[src/rtl/seg7_digit_scanner.sv]
// Two-digit scanner for the 7-segment PMOD. It latches a byte over valid/ready and
// alternates its nibbles onto one digit bus, with a blanking gap around each select change.
module seg7_digit_scanner #(
    parameter int REFRESH_DIV  = 12000,
    parameter int BLANK_CYCLES = 64
) (
    input  logic       clk,
    input  logic       rst,
    input  logic [7:0] value_in,
    input  logic       value_valid,
    output logic       value_ready,
    input  logic       lz_suppress,
    output logic [3:0] digit_out,
    output logic       digit_sel,
    output logic       digit_blank
);

    localparam int MAX_LIM = (REFRESH_DIV > BLANK_CYCLES) ? REFRESH_DIV : BLANK_CYCLES;
    localparam int CNT_W   = $clog2(MAX_LIM);
    localparam logic [CNT_W-1:0] SHOW_LAST  = CNT_W'(REFRESH_DIV - 1);
    localparam logic [CNT_W-1:0] BLANK_LAST = CNT_W'(BLANK_CYCLES - 1);

    typedef enum logic [1:0] {
        BLANK_HL = 2'd0,
        SHOW_LO  = 2'd1,
        BLANK_LH = 2'd2,
        SHOW_HI  = 2'd3
    } state_t;

    state_t           state_r;
    logic [CNT_W-1:0] cnt_r;
    logic [7:0]       shadow_r;
    logic             digit_sel_r;
    logic             digit_blank_r;
    logic             value_ready_r;

    // Scan FSM: dwell counter, shadow capture and registered select/blank/ready outputs.
    always_ff @(posedge clk) begin
        if (rst) begin
            state_r       <= BLANK_HL;
            cnt_r         <= {CNT_W{1'b0}};
            shadow_r      <= 8'h00;
            digit_sel_r   <= 1'b0;
            digit_blank_r <= 1'b1;
            value_ready_r <= 1'b1;
        end else begin
            // Ready is only high in BLANK_HL, so the shadow is frozen for the rest of the frame.
            if (value_valid && value_ready_r) begin
                shadow_r <= value_in;
            end else begin
                shadow_r <= shadow_r;
            end
            case (state_r)
                BLANK_HL: begin
                    if (cnt_r == BLANK_LAST) begin
                        state_r       <= SHOW_LO;
                        cnt_r         <= {CNT_W{1'b0}};
                        digit_sel_r   <= 1'b0;
                        digit_blank_r <= 1'b0;
                        value_ready_r <= 1'b0;
                    end else begin
                        cnt_r <= cnt_r + CNT_W'(1);
                    end
                end
                SHOW_LO: begin
                    if (cnt_r == SHOW_LAST) begin
                        state_r       <= BLANK_LH;
                        cnt_r         <= {CNT_W{1'b0}};
                        digit_sel_r   <= 1'b1;
                        digit_blank_r <= 1'b1;
                        value_ready_r <= 1'b0;
                    end else begin
                        cnt_r <= cnt_r + CNT_W'(1);
                    end
                end
                BLANK_LH: begin
                    if (cnt_r == BLANK_LAST) begin
                        state_r       <= SHOW_HI;
                        cnt_r         <= {CNT_W{1'b0}};
                        digit_sel_r   <= 1'b1;
                        // Leading-zero decision is taken once on entry and held for the interval.
                        digit_blank_r <= lz_suppress && (shadow_r[7:4] == 4'h0);
                        value_ready_r <= 1'b0;
                    end else begin
                        cnt_r <= cnt_r + CNT_W'(1);
                    end
                end
                SHOW_HI: begin
                    if (cnt_r == SHOW_LAST) begin
                        state_r       <= BLANK_HL;
                        cnt_r         <= {CNT_W{1'b0}};
                        digit_sel_r   <= 1'b0;
                        digit_blank_r <= 1'b1;
                        value_ready_r <= 1'b1;
                    end else begin
                        cnt_r <= cnt_r + CNT_W'(1);
                    end
                end
                default: begin
                    state_r       <= BLANK_HL;
                    cnt_r         <= {CNT_W{1'b0}};
                    digit_sel_r   <= 1'b0;
                    digit_blank_r <= 1'b1;
                    value_ready_r <= 1'b1;
                end
            endcase
        end
    end

    assign value_ready = value_ready_r;
    assign digit_sel   = digit_sel_r;
    assign digit_blank = digit_blank_r;
    assign digit_out   = digit_sel_r ? shadow_r[7:4] : shadow_r[3:0];

endmodule

[config.mk]
export PLATFORM = ihp-sg13g2
export DESIGN_NAME = seg7_digit_scanner
export DESIGN_NICKNAME = d
export VERILOG_FILES = /design/src/rtl/seg7_digit_scanner.sv
export SDC_FILE = /design/constraint.sdc
export NUM_CORES = 1
export LEC_CHECK = 0
export ABC_AREA = 1
export BUFFER_PORTS_ARGS = -buffer_cell sg13g2_buf_4
export CELL_PAD_IN_SITES_DETAIL_PLACEMENT = 1
export CELL_PAD_IN_SITES_GLOBAL_PLACEMENT = 2
export CORE_ASPECT_RATIO = 1.25
export CORE_MARGIN = 25
export CORE_UTILIZATION = 39
export CTS_CLUSTER_SIZE = 4
export DETAILED_ROUTE_END_ITERATION = 10
export PLACE_DENSITY_LB_ADDON = 0.1
export SYNTH_ARGS = -nofsm -noshare
export SYNTH_HDL_FRONTEND = slang
export SYNTH_SLANG_ARGS = --single-unit
[constraint.sdc]
create_clock -name clk -period 3.04 [get_ports clk]
set_input_delay 0.608 -clock clk [delete_from_list [all_inputs] [get_ports clk]]
set_output_delay 0.608 -clock clk [all_outputs]
set_load 0.02 [all_outputs]
# Yosys cells after proc, flatten, opt, wreduce, memory -nomap -nowiden
# Index checks and enable logic that the tools add are counted.
# word_totals
ff_bits,27
in_bits,12
out_inout_bits,7
# classes
addsub,1
n_eq_ne,11
mux,17
reduce_logical,9
# ops
op,count
14-bit 2-to-1 mux,2
14-bit one-hot mux with 2 select lines,1
14-bit by 1-bit adder with 14-bit output (second input constant),1
14-bit equality test (second input constant),1
14-bit by 6-bit equality test with 1-bit output (second input constant),1
2-bit 2-to-1 mux,4
2-bit != test (second input constant),4
2-bit one-hot mux with 4 select lines,1
1-bit one-hot mux with 3 select lines,2
3-bit AND reduction,2
1-bit 2-to-1 mux,5
2-bit equality test (second input constant),2
4-bit logical NOT,1
4-bit 2-to-1 mux,1
2-bit by 1-bit != test with 1-bit output (second input constant),2
1-bit one-hot mux with 4 select lines,1
4-bit AND reduction,1
2-bit OR reduction,2
2-bit by 1-bit equality test with 1-bit output (second input constant),1
1-bit logical AND,2
2-bit logical NOT,1

# Logic depth before layout (Yosys ltp)
# Gate-level depths: netlist of the first run.
# depth
word_depth,4
depth_mapped,8
depth_no_buf,8

# Least setup slack after synthesis of the first run
# No wires, ideal clock.
# synth_path
path_type,flip-flop to output port
from,register state_r[1] (netlist name)
to,output digit_out[2]
t_arrival_ps,604
required_time_ps,2432
path_slack_ps,1828
stages_incl_launch_ff,4
path_buffers,1
cell_sequence,dfrbpq_1 -> buf_1 -> inv_1 -> a21oi_1
# synth_rtl
element,line,rtl
end: declaration,13,"output logic [3:0] digit_out,"

==> flow_metrics.tcl, run 1 <==
set metrics [dict create \
    cts_setup_buffers 0 \
    tritoncts "done" \
    grt_first_pass_wirelength_um 6720 \
    num_antenna_cells 0 \
    initial_core_util 0.402 \
    die_x_um 118 \
    antenna_found_initial 0 \
    yosys-top-cells-area "dfrbpq_1 (57%), nor2_1 (7.1%), inv_1 (6.3%)" \
    worstPathCellList "buf_1 -> inv_1 -> nor2_1 -> a21oi_1 -> buf_4" \
    wl_per_cell_um 20.8 \
    drt_pass1_iterations 4 \
    final_max_slew_viol_count 0 \
    finalSetupViolations 0 \
    whs_ns 0.280 \
    gp_congestion 0.497 \
    wl_um 4120 \
    drc 0 \
    drive_above_1_share 0.152 \
    maxSlewHeadroom 0.918 \
    gr-total-overflow 0 \
    drv_fanout 0 \
    path_class "register to output port" \
    synthCells 146 \
    final.setup_skew_ns 0.00388 \
    dieHeight_um 135 \
    synth_top_cell_by_area "dfrbpq_1" \
    cts_made_buffers 5 \
    cts_hold_buf 0 \
    worstMarginPinSlew_ns 0.204 \
    yosysWarnings 1 \
    ys_types 20 \
    cts_buffer_depth 2 \
    area_growth_syn_to_layout_pct 24.1 \
    path_max_fanout 7 \
    viasPerCell 5.03 \
    fmax_mhz 658 \
    seq_area_frac_synth 0.567 \
    period_minus_slack_ns 1.52 \
    synth_ff_type "dfrbpq_1" \
    hold_class "register to register" \
    crit_arrival_ns 0.91 \
    synth_top_area_share 0.567 \
    ys_ff_latch 26 \
    cts_max_level 2 \
    root_buffer "buf_4" \
    route.vias.total 995 \
    final.setup.tns_ns 0 \
    port_buffers 18 \
    leakage_uw 0.164 \
    fin_nets 210 \
    slowest_delay_ns 0.22 \
    ir_worst_vdd_v 0.00190 \
    period_share 0.500 \
    slowest_stage "dfrbpq_1" \
    yosys-top-cells-count "dfrbpq_1 (26), inv_1 (26), nor2_1 (22)" \
    hpwl_um 3340 \
    powerDensity_nw_per_um2 231 \
    nWellTaps 0 \
    clk_latency_ns 0.20 \
    postSynthAreaPerCell_um2 15.4 \
    rows 22 \
    critPathRequiredTime_ns 2.43 \
    max_cap_viol_count 0 \
    core_um2 5590 \
    grtUsageTotal 0.0394 \
    cts_resized 0 \
    drt-initial-drc-count 24 \
    start_kind "register" \
    boundaryPins 19 \
    grt_pass1_vias 1116 \
    syn_area_um2 2250 \
    ant_nets 0 \
    hold_violations 0 \
    clk_pin_slew_ns 0.05 \
    rsz0062_at_grt "no" \
    grt_max_degree 9 \
    dieArea_um2 15900 \
    status "finished, final reports clean" \
    cts_sinks 26 \
    end_kind "output port" \
]
[placed cells by master, fill, tap and decap left out]
cell / n
buf_4: 23
nor2b_2: 1
nand2_2: 1
tiehi: 26
nor2_1: 22
nand3_1: 2
nor4_1: 1
inv_1: 28
nand2_1: 13
dfrbpq_1: 26
a21oi_1: 14
and3_1: 1
o21ai_1: 12
nand4_1: 4
nor3_1: 12
nand2b_2: 1
and2_1: 1
nor3_2: 3
buf_1: 5
a21o_1: 1
nor2_2: 1
[final timing paths]
| path | end | slack, ns | from | depth (start not counted) |
|---|---|---|---|---|
| max | digit_out[2] | 1.52 | state_r[1]$_SDFFE_PP0P_ | 5 |
| min | cnt_r[0]$_SDFF_PP0_ | 0.28 | cnt_r[0]$_SDFF_PP0_ | 1 |
| min reg2reg | cnt_r[0]$_SDFF_PP0_ | 0.28 | cnt_r[0]$_SDFF_PP0_ | 1 |
| max reg2reg | cnt_r[13]$_SDFF_PP0_ | 1.77 | cnt_r[1]$_SDFF_PP0_ | 7 |
[sequential cells by signal (all words and copies together) (netlist names)]
| signal | flops |
|---|---|
| cnt_r | 14 |
| digit_blank | 1 |
| shadow_r | 8 |
| state_r | 2 |
| value_ready | 1 |
[power by group]
group          total (uW)  switching [uW]  internal, uW
clock                 138            74.8          62.9
sequential            471            3.09           468
combinational        35.5            19.9          15.6
[metal layers]
layer / share of wire / routed length (um) / GRT usage / vias to the layer above
Metal4: 0.00049 / 2 / 0 / 0
Metal2: 0.61 / 2530 / 0.107 / 426
Metal1: - / - / - / 567
Metal3: 0.39 / 1590 / 0.0574 / 2
Metal5: 0 / 0 / 0 / -
[metrics by stage]
step	setup WS (ns)	instance area, um2	std cells	utilization	total power [uW]
3_3_place_gp	1.68	2710	191	0.484	512
4_1_cts	1.51	2790	198	0.499	647
6_report	1.52	2790	198	0.499	644
3_5_place_dp	1.63	2710	191	0.484	513
5_1_grt	1.41	2790	198	0.499	664
2_1_floorplan	1.83	2430	171	-	495
[cell families after synthesis]
| group | synth area share |
|---|---|
| other | 0.00323 |
| AND/OR/NAND/NOR | 0.247 |
| AO/OA/AOI/OAI | 0.111 |
| buffers and inverters | 0.0726 |
| flip-flops | 0.567 |
[area by class of cell]
| class | instances | area (um2) |
|---|---|---|
| clock buffer | 5 | 72.6 |
| timing repair buffer | 23 | 298 |
| sequential | 26 | 1270 |
| multi-input combinational | 90 | 804 |
| fill | 412 | 2800 |
| inverter | 26 | 142 |
| clock inverter | 2 | 10.9 |
| tie | 26 | 189 |
[critical path, delay by kind of cell (launching register included)]
kind / cells / cell delay, ns
buffers and inverters: 3 / 0.35
DFF: 1 / 0.22
and+or+nand+nor: 1 / 0.10
AOI/OAI and AO/OA: 1 / 0.06
No activity file was read; power rests on OpenSTA's default activity.
==> run 2, diff against run 1 <==
--- a/config.mk
+++ b/config.mk
@@ -11,7 +11,7 @@
 export CELL_PAD_IN_SITES_GLOBAL_PLACEMENT = 2
 export CORE_ASPECT_RATIO = 1.25
 export CORE_MARGIN = 25
-export CORE_UTILIZATION = 39
+export CORE_UTILIZATION = 36
 export CTS_CLUSTER_SIZE = 4
 export DETAILED_ROUTE_END_ITERATION = 10
 export PLACE_DENSITY_LB_ADDON = 0.1
==> constraint.sdc (replaced) <==
create_clock -name clk -period 1.56 [get_ports clk]
set_input_delay 0.312 -clock clk [delete_from_list [all_inputs] [get_ports clk]]
set_output_delay 0.312 -clock clk [all_outputs]
set_load 0.02 [all_outputs]
==> flow_metrics.tcl, run 2 (synthesis results as in run 1) <==
set metrics [dict create \
    status "finished, final reports clean" \
    critPathRequiredTime_ns 1.64 \
    leakage_uw 0.181 \
    grt_pass1_vias 1120 \
    grtUsageTotal 0.0373 \
    final_max_slew_viol_count 0 \
    wl_um 4190 \
    end_kind "register" \
    period_share 0.808 \
    fillers 424 \
    maxSlewHeadroom 0.921 \
    viasPerCell 5.14 \
    grtUsagemetal3 0.0552 \
    cts_made_buffers 5 \
    cts_resized 0 \
    crit_arrival_ns 1.34 \
    dieArea_um2 16700 \
    worstPathCellList "nand2_2 -> nor3_2 -> nand4_1 -> nor3_2 -> nand3_1 -> nand2b_2 -> nor2b_2" \
    period_minus_slack_ns 1.26 \
    num_antenna_cells 0 \
    layout_commonest_cell "inv_1" \
    fmax_mhz 793 \
    drt-initial-drc-count 39 \
    drc 0 \
    dpl-instance-area_um2 2710 \
    nWellTaps 0 \
    grtUsagemetal2 0.0981 \
    drt_pass1_iterations 4 \
    grt_max_degree 9 \
    slowest_delay_ns 0.22 \
    tritoncts "done" \
    route.vias.total 1017 \
    grt_first_pass_wirelength_um 6910 \
    cts_max_level 2 \
    pre_cts_ws_ns 0.298 \
    ir_worst_vdd_v 0.00490 \
    largest-register "cnt_r" \
    final.setup.tns_ns 0 \
    die_x_um 121 \
    slowest_stage "dfrbpq_1" \
    path_max_fanout 6 \
    start_kind "register" \
    port_buffers 18 \
    final_util 0.479 \
    gr-total-overflow 0 \
    hpwl_um 3450 \
    crit_family "simple AND/OR/NAND/NOR gates" \
    rows 22 \
    hold_violations 0 \
    path_class "register to register" \
    grt.busiest_layer "Metal2" \
    wl_metal2_um 2480 \
    area_growth_syn_to_layout_pct 24.1 \
    fin_nets 210 \
    gr-usage-metal4 0 \
    hold_class "input port to register" \
    gp_congestion 0.496 \
    setup_slack_ns 0.299 \
    ant_nets 0 \
    drive_above_1_share 0.152 \
    largestRegisters "cnt_r x14, shadow_r x8, state_r x2" \
    drv_fanout 0 \
    initial_core_util 0.386 \
    layout_common_cells "inv_1 (28), dfrbpq_1 (26), tiehi (26)" \
    critical_path.most_common_cell "nor3_2" \
    wl_per_cell_um 21.2 \
    cts_setup_buffers 0 \
    critPathBufInv 0 \
    wl_metal4_um 5 \
    largest_reg_flops 14 \
    dieHeight_um 138 \
    final.setup_skew_ns 0.00632 \
    clk_latency_ns 0.20 \
    cts_hold_buf 0 \
    core_um2 5830 \
    max_cap_viol_count 0 \
    worstMarginPinSlew_ns 0.199 \
    antenna_found_initial 0 \
    rsz0062_at_grt "no" \
    cts_sinks 26 \
    stdcell_area_um2 2790 \
    wl_metal3_um 1710 \
    boundaryPins 19 \
    clk_pin_slew_ns 0.05 \
    finalSetupViolations 0 \
    powerDensity_nw_per_um2 451 \
    cts_buffer_depth 2 \
    root_buffer "buf_4" \
]
==> run 2: cell counts in the layout (fill, tap and decap cells not counted) <==
No cell type changed its count.
==> run 2: final timing paths <==
check / startpoint / endpoint / slack [ns] / depth (start not counted)
setup / recovery: cnt_r[0]$_SDFF_PP0_ / cnt_r[13]$_SDFF_PP0_ / 0.30 / 7
hold / removal: rst / cnt_r[8]$_SDFF_PP0_ / 0.27 / 2
setup reg to reg: cnt_r[0]$_SDFF_PP0_ / cnt_r[13]$_SDFF_PP0_ / 0.30 / 7
hold reg to reg: shadow_r[6]$_SDFFE_PP0P_ / shadow_r[6]$_SDFFE_PP0P_ / 0.29 / 2
==> run 2: power breakdown <==
part,switching (uW),internal [uW]
clock,146,123
combinational,39.4,30.3
sequential,6.24,912
==> run 2: stage by stage <==
step | instances | total power, uW | hold WS, ns
global route | 198 | 1300 | 0.277
floorplan | 171 | 965 | 0.258
CTS | 198 | 1270 | 0.277
detailed placement | 191 | 1000 | 0.282
global placement | 191 | 997 | 0.270
finish | 198 | 1260 | 0.274
==> run 2: routing by layer <==
| metal | share of wire | vias up |
|---|---|---|
| Metal1 | - | 572 |
| Metal2 | 0.59 | 443 |
| Metal3 | 0.41 | 2 |
| Metal4 | 0.0012 | 0 |
| Metal5 | 0 | - |
==> run 2: layout make-up <==
| cell class | instances | area (um2) | share of cell area |
|---|---|---|---|
| Clock buffer | 5 | 72.6 | 0.0260 |
| Clock inverter | 2 | 10.9 | 0.00390 |
| Inverter | 26 | 142 | 0.0507 |
| Multi-Input combinational cell | 90 | 804 | 0.288 |
| Sequential cell | 26 | 1270 | 0.457 |
| Tie cell | 26 | 189 | 0.0677 |
| Timing Repair Buffer | 23 | 298 | 0.107 |
==> run 3, diff against run 2 <==
--- a/config.mk
+++ b/config.mk
@@ -5,13 +5,13 @@
 export SDC_FILE = /design/constraint.sdc
 export NUM_CORES = 1
 export LEC_CHECK = 0
-export ABC_AREA = 1
+export ABC_AREA = 0
 export BUFFER_PORTS_ARGS = -buffer_cell sg13g2_buf_4
 export CELL_PAD_IN_SITES_DETAIL_PLACEMENT = 1
 export CELL_PAD_IN_SITES_GLOBAL_PLACEMENT = 2
 export CORE_ASPECT_RATIO = 1.25
 export CORE_MARGIN = 25
-export CORE_UTILIZATION = 36
+export CORE_UTILIZATION = 34
 export CTS_CLUSTER_SIZE = 4
 export DETAILED_ROUTE_END_ITERATION = 10
 export PLACE_DENSITY_LB_ADDON = 0.1
==> constraint.sdc (replaced) <==
create_clock -name clk -period 1.04 [get_ports clk]
set_input_delay 0.208 -clock clk [delete_from_list [all_inputs] [get_ports clk]]
set_output_delay 0.208 -clock clk [all_outputs]
set_load 0.02 [all_outputs]
==> flow_metrics.tcl, run 3 <==
set metrics [dict create \
    violations "negative setup slack" \
    yosys-top-cells-area "dfrbpq_1 (53%), nand2_1 (7.6%), xnor2_1 (4.9%)" \
    hold_violations 0 \
    synth_ff_type "dfrbpq_1" \
    fin_nets 231 \
    grt_max_degree 9 \
    drive_above_1_share 0.274 \
    final.setup_skew_ns 0.00639 \
    seq_area_frac_synth 0.534 \
    finalPower_uw 1880 \
    largest-register "cnt_r" \
    cts_buffer_depth 2 \
    wl_per_cell_um 22.6 \
    powerDensity_nw_per_um2 578 \
    end_kind "register" \
    clk_latency_ns 0.20 \
    gr-total-overflow 0 \
    ir_worst_vdd_v 0.00344 \
    max_cap_viol_count 0 \
    root_buffer "buf_4" \
    hpwl_um 3870 \
    yosysWarnings 1 \
    layout_commonest_cell "tiehi" \
    hold_class "input port to register" \
    drv_fanout 0 \
    cts_max_level 2 \
    dieArea_um2 17900 \
    boundaryPins 19 \
    viasPerCell 5.20 \
    worstMarginPinSlew_ns 0.223 \
    critPathRequiredTime_ns 1.13 \
    synth_top_cell_by_area "dfrbpq_1" \
    gp_congestion 0.510 \
    grtUsageTotal 0.0405 \
    port_buffers 18 \
    yosys-top-cells-count "dfrbpq_1 (26), nand2_1 (25), nor2_1 (15)" \
    core_um2 6750 \
    drt-initial-drc-count 60 \
    setup_slack_ns -0.0106 \
    initial_core_util 0.353 \
    syn_area_um2 2380 \
    yosys.cell_count.top_type "dfrbpq_1" \
    final_util 0.483 \
    pre_cts_ws_ns -0.0485 \
    period_minus_slack_ns 1.05 \
    path_class "register to register" \
    ant_nets 0 \
    maxSlewHeadroom 0.911 \
    area_growth_syn_to_layout_pct 36.7 \
    synthCells 140 \
    fillers 482 \
    grt_pass1_vias 1248 \
    start_kind "register" \
    antenna_found_initial 0 \
    drt_pass1_iterations 4 \
    tritoncts "done" \
    path_max_fanout 4 \
    largest_reg_flops 14 \
    rsz0062_at_grt "yes" \
    finalSetupViolations 5 \
    dieHeight_um 144 \
    drc 0 \
    clk_pin_slew_ns 0.05 \
    cts_sinks 26 \
    stdcell_area_um2 3260 \
    rows 24 \
    cts_made_buffers 5 \
    ys_types 26 \
    period_share 1.01 \
    layout_common_cells "tiehi (26), nand2_1 (25), buf_4 (25)" \
    final_max_slew_viol_count 0 \
    cts_hold_buf 0 \
    ys_ff_latch 26 \
    die_x_um 125 \
    leakage_uw 0.211 \
    regToRegSetupSlack_ns -0.01 \
    grt_first_pass_wirelength_um 8110 \
    dpl-instance-area_um2 3000 \
    route.vias.total 1138 \
    status "finished, violations left" \
    num_antenna_cells 0 \
    largestRegisters "cnt_r x14, shadow_r x8, state_r x2" \
    nWellTaps 0 \
    postSynthAreaPerCell_um2 17.0 \
    synth_top_area_share 0.534 \
    crit_arrival_ns 1.14 \
    wl_um 4960 \
    fmax_mhz 952 \
]
run 3: changes by cell type after synthesis, sizes merged, moves of 8 or more:
cell,change
inv,-20
nand2,+11
nor2,-8
nor3,-10
o21ai,-9
xnor2,+8
run 3: final cells by class:
cell class              count  area (um2)  area share
flip-flops and latches     26        1290       0.396
multi-input cells         102        1110       0.341
repair buffers             52         553       0.170
tie cells                  26         189      0.0579
clock buffers               5        72.6      0.0223
inverters                   6        32.7      0.0100
clock inverters             2        10.9     0.00334
run 3: what timing repair did:
item                                    in CTS  in global routing
endpoints found under the setup margin      15                 16
gates resized for setup                     11                 20
setup buffers                                6                  4
cloned                                       0                  0
pin swaps                                    6                 10
run 3: cells by family (layout without fill, tap and decap cells):
family / Yosys count / after routing / share of synthesized area
buffers and inverters: 11 / 65 / 0.0320
other: 1 / 26 / 0.00304
and+or+nand+nor: 71 / 71 / 0.270
DFF: 26 / 26 / 0.534
muxes: 4 / 4 / 0.0304
AOI/OAI and AO/OA: 16 / 16 / 0.0632
xor gates and xnor gates: 11 / 11 / 0.0670
run 3: worst max-delay path, cell delays in order, from the launching register on:
cell and delay [ns]:
dfrbpq_2 0.21, nand3_1 0.15, or4_1 0.23, o21ai_1 0.12
buf_2 0.12, buf_8 0.08, nor2_2 0.03
run 3: per-stage QoR:
step	setup TNS [ns]	cells	hold WS, ns
3_5_place_dp	-0.349	205	0.295
5_1_grt	-0.830	219	0.147
3_3_place_gp	-0.0165	205	0.285
4_1_cts	-0.00879	218	0.157
2_1_floorplan	0	165	0.277
6_report	-0.0240	219	0.164
run 3: path summary, 6_finish.rpt:
check / depth (start not counted) / to / startpoint
max reg2reg: 6 / cnt_r[9]$_SDFF_PP0_ / cnt_r[11]$_SDFF_PP0_
min reg2reg: 2 / shadow_r[2]$_SDFFE_PP0P_ / shadow_r[2]$_SDFFE_PP0P_
max: 6 / cnt_r[9]$_SDFF_PP0_ / cnt_r[11]$_SDFF_PP0_
min: 2 / state_r[1]$_SDFFE_PP0P_ / rst
run 3: routing by layer:
metal   vias up  global-route usage  wire, um
Metal1      633                   -         -
Metal2      499               0.110      2990
Metal3        6              0.0593      1940
Metal4        0                   0        28
Metal5        -                   0         0
run 3: power by group:
group / switching (uW) / total [uW] / internal, uW
clock: 214 / 398 / 184
combinational: 55.5 / 107 / 51.8
sequential: 9.84 / 1380 / 1370
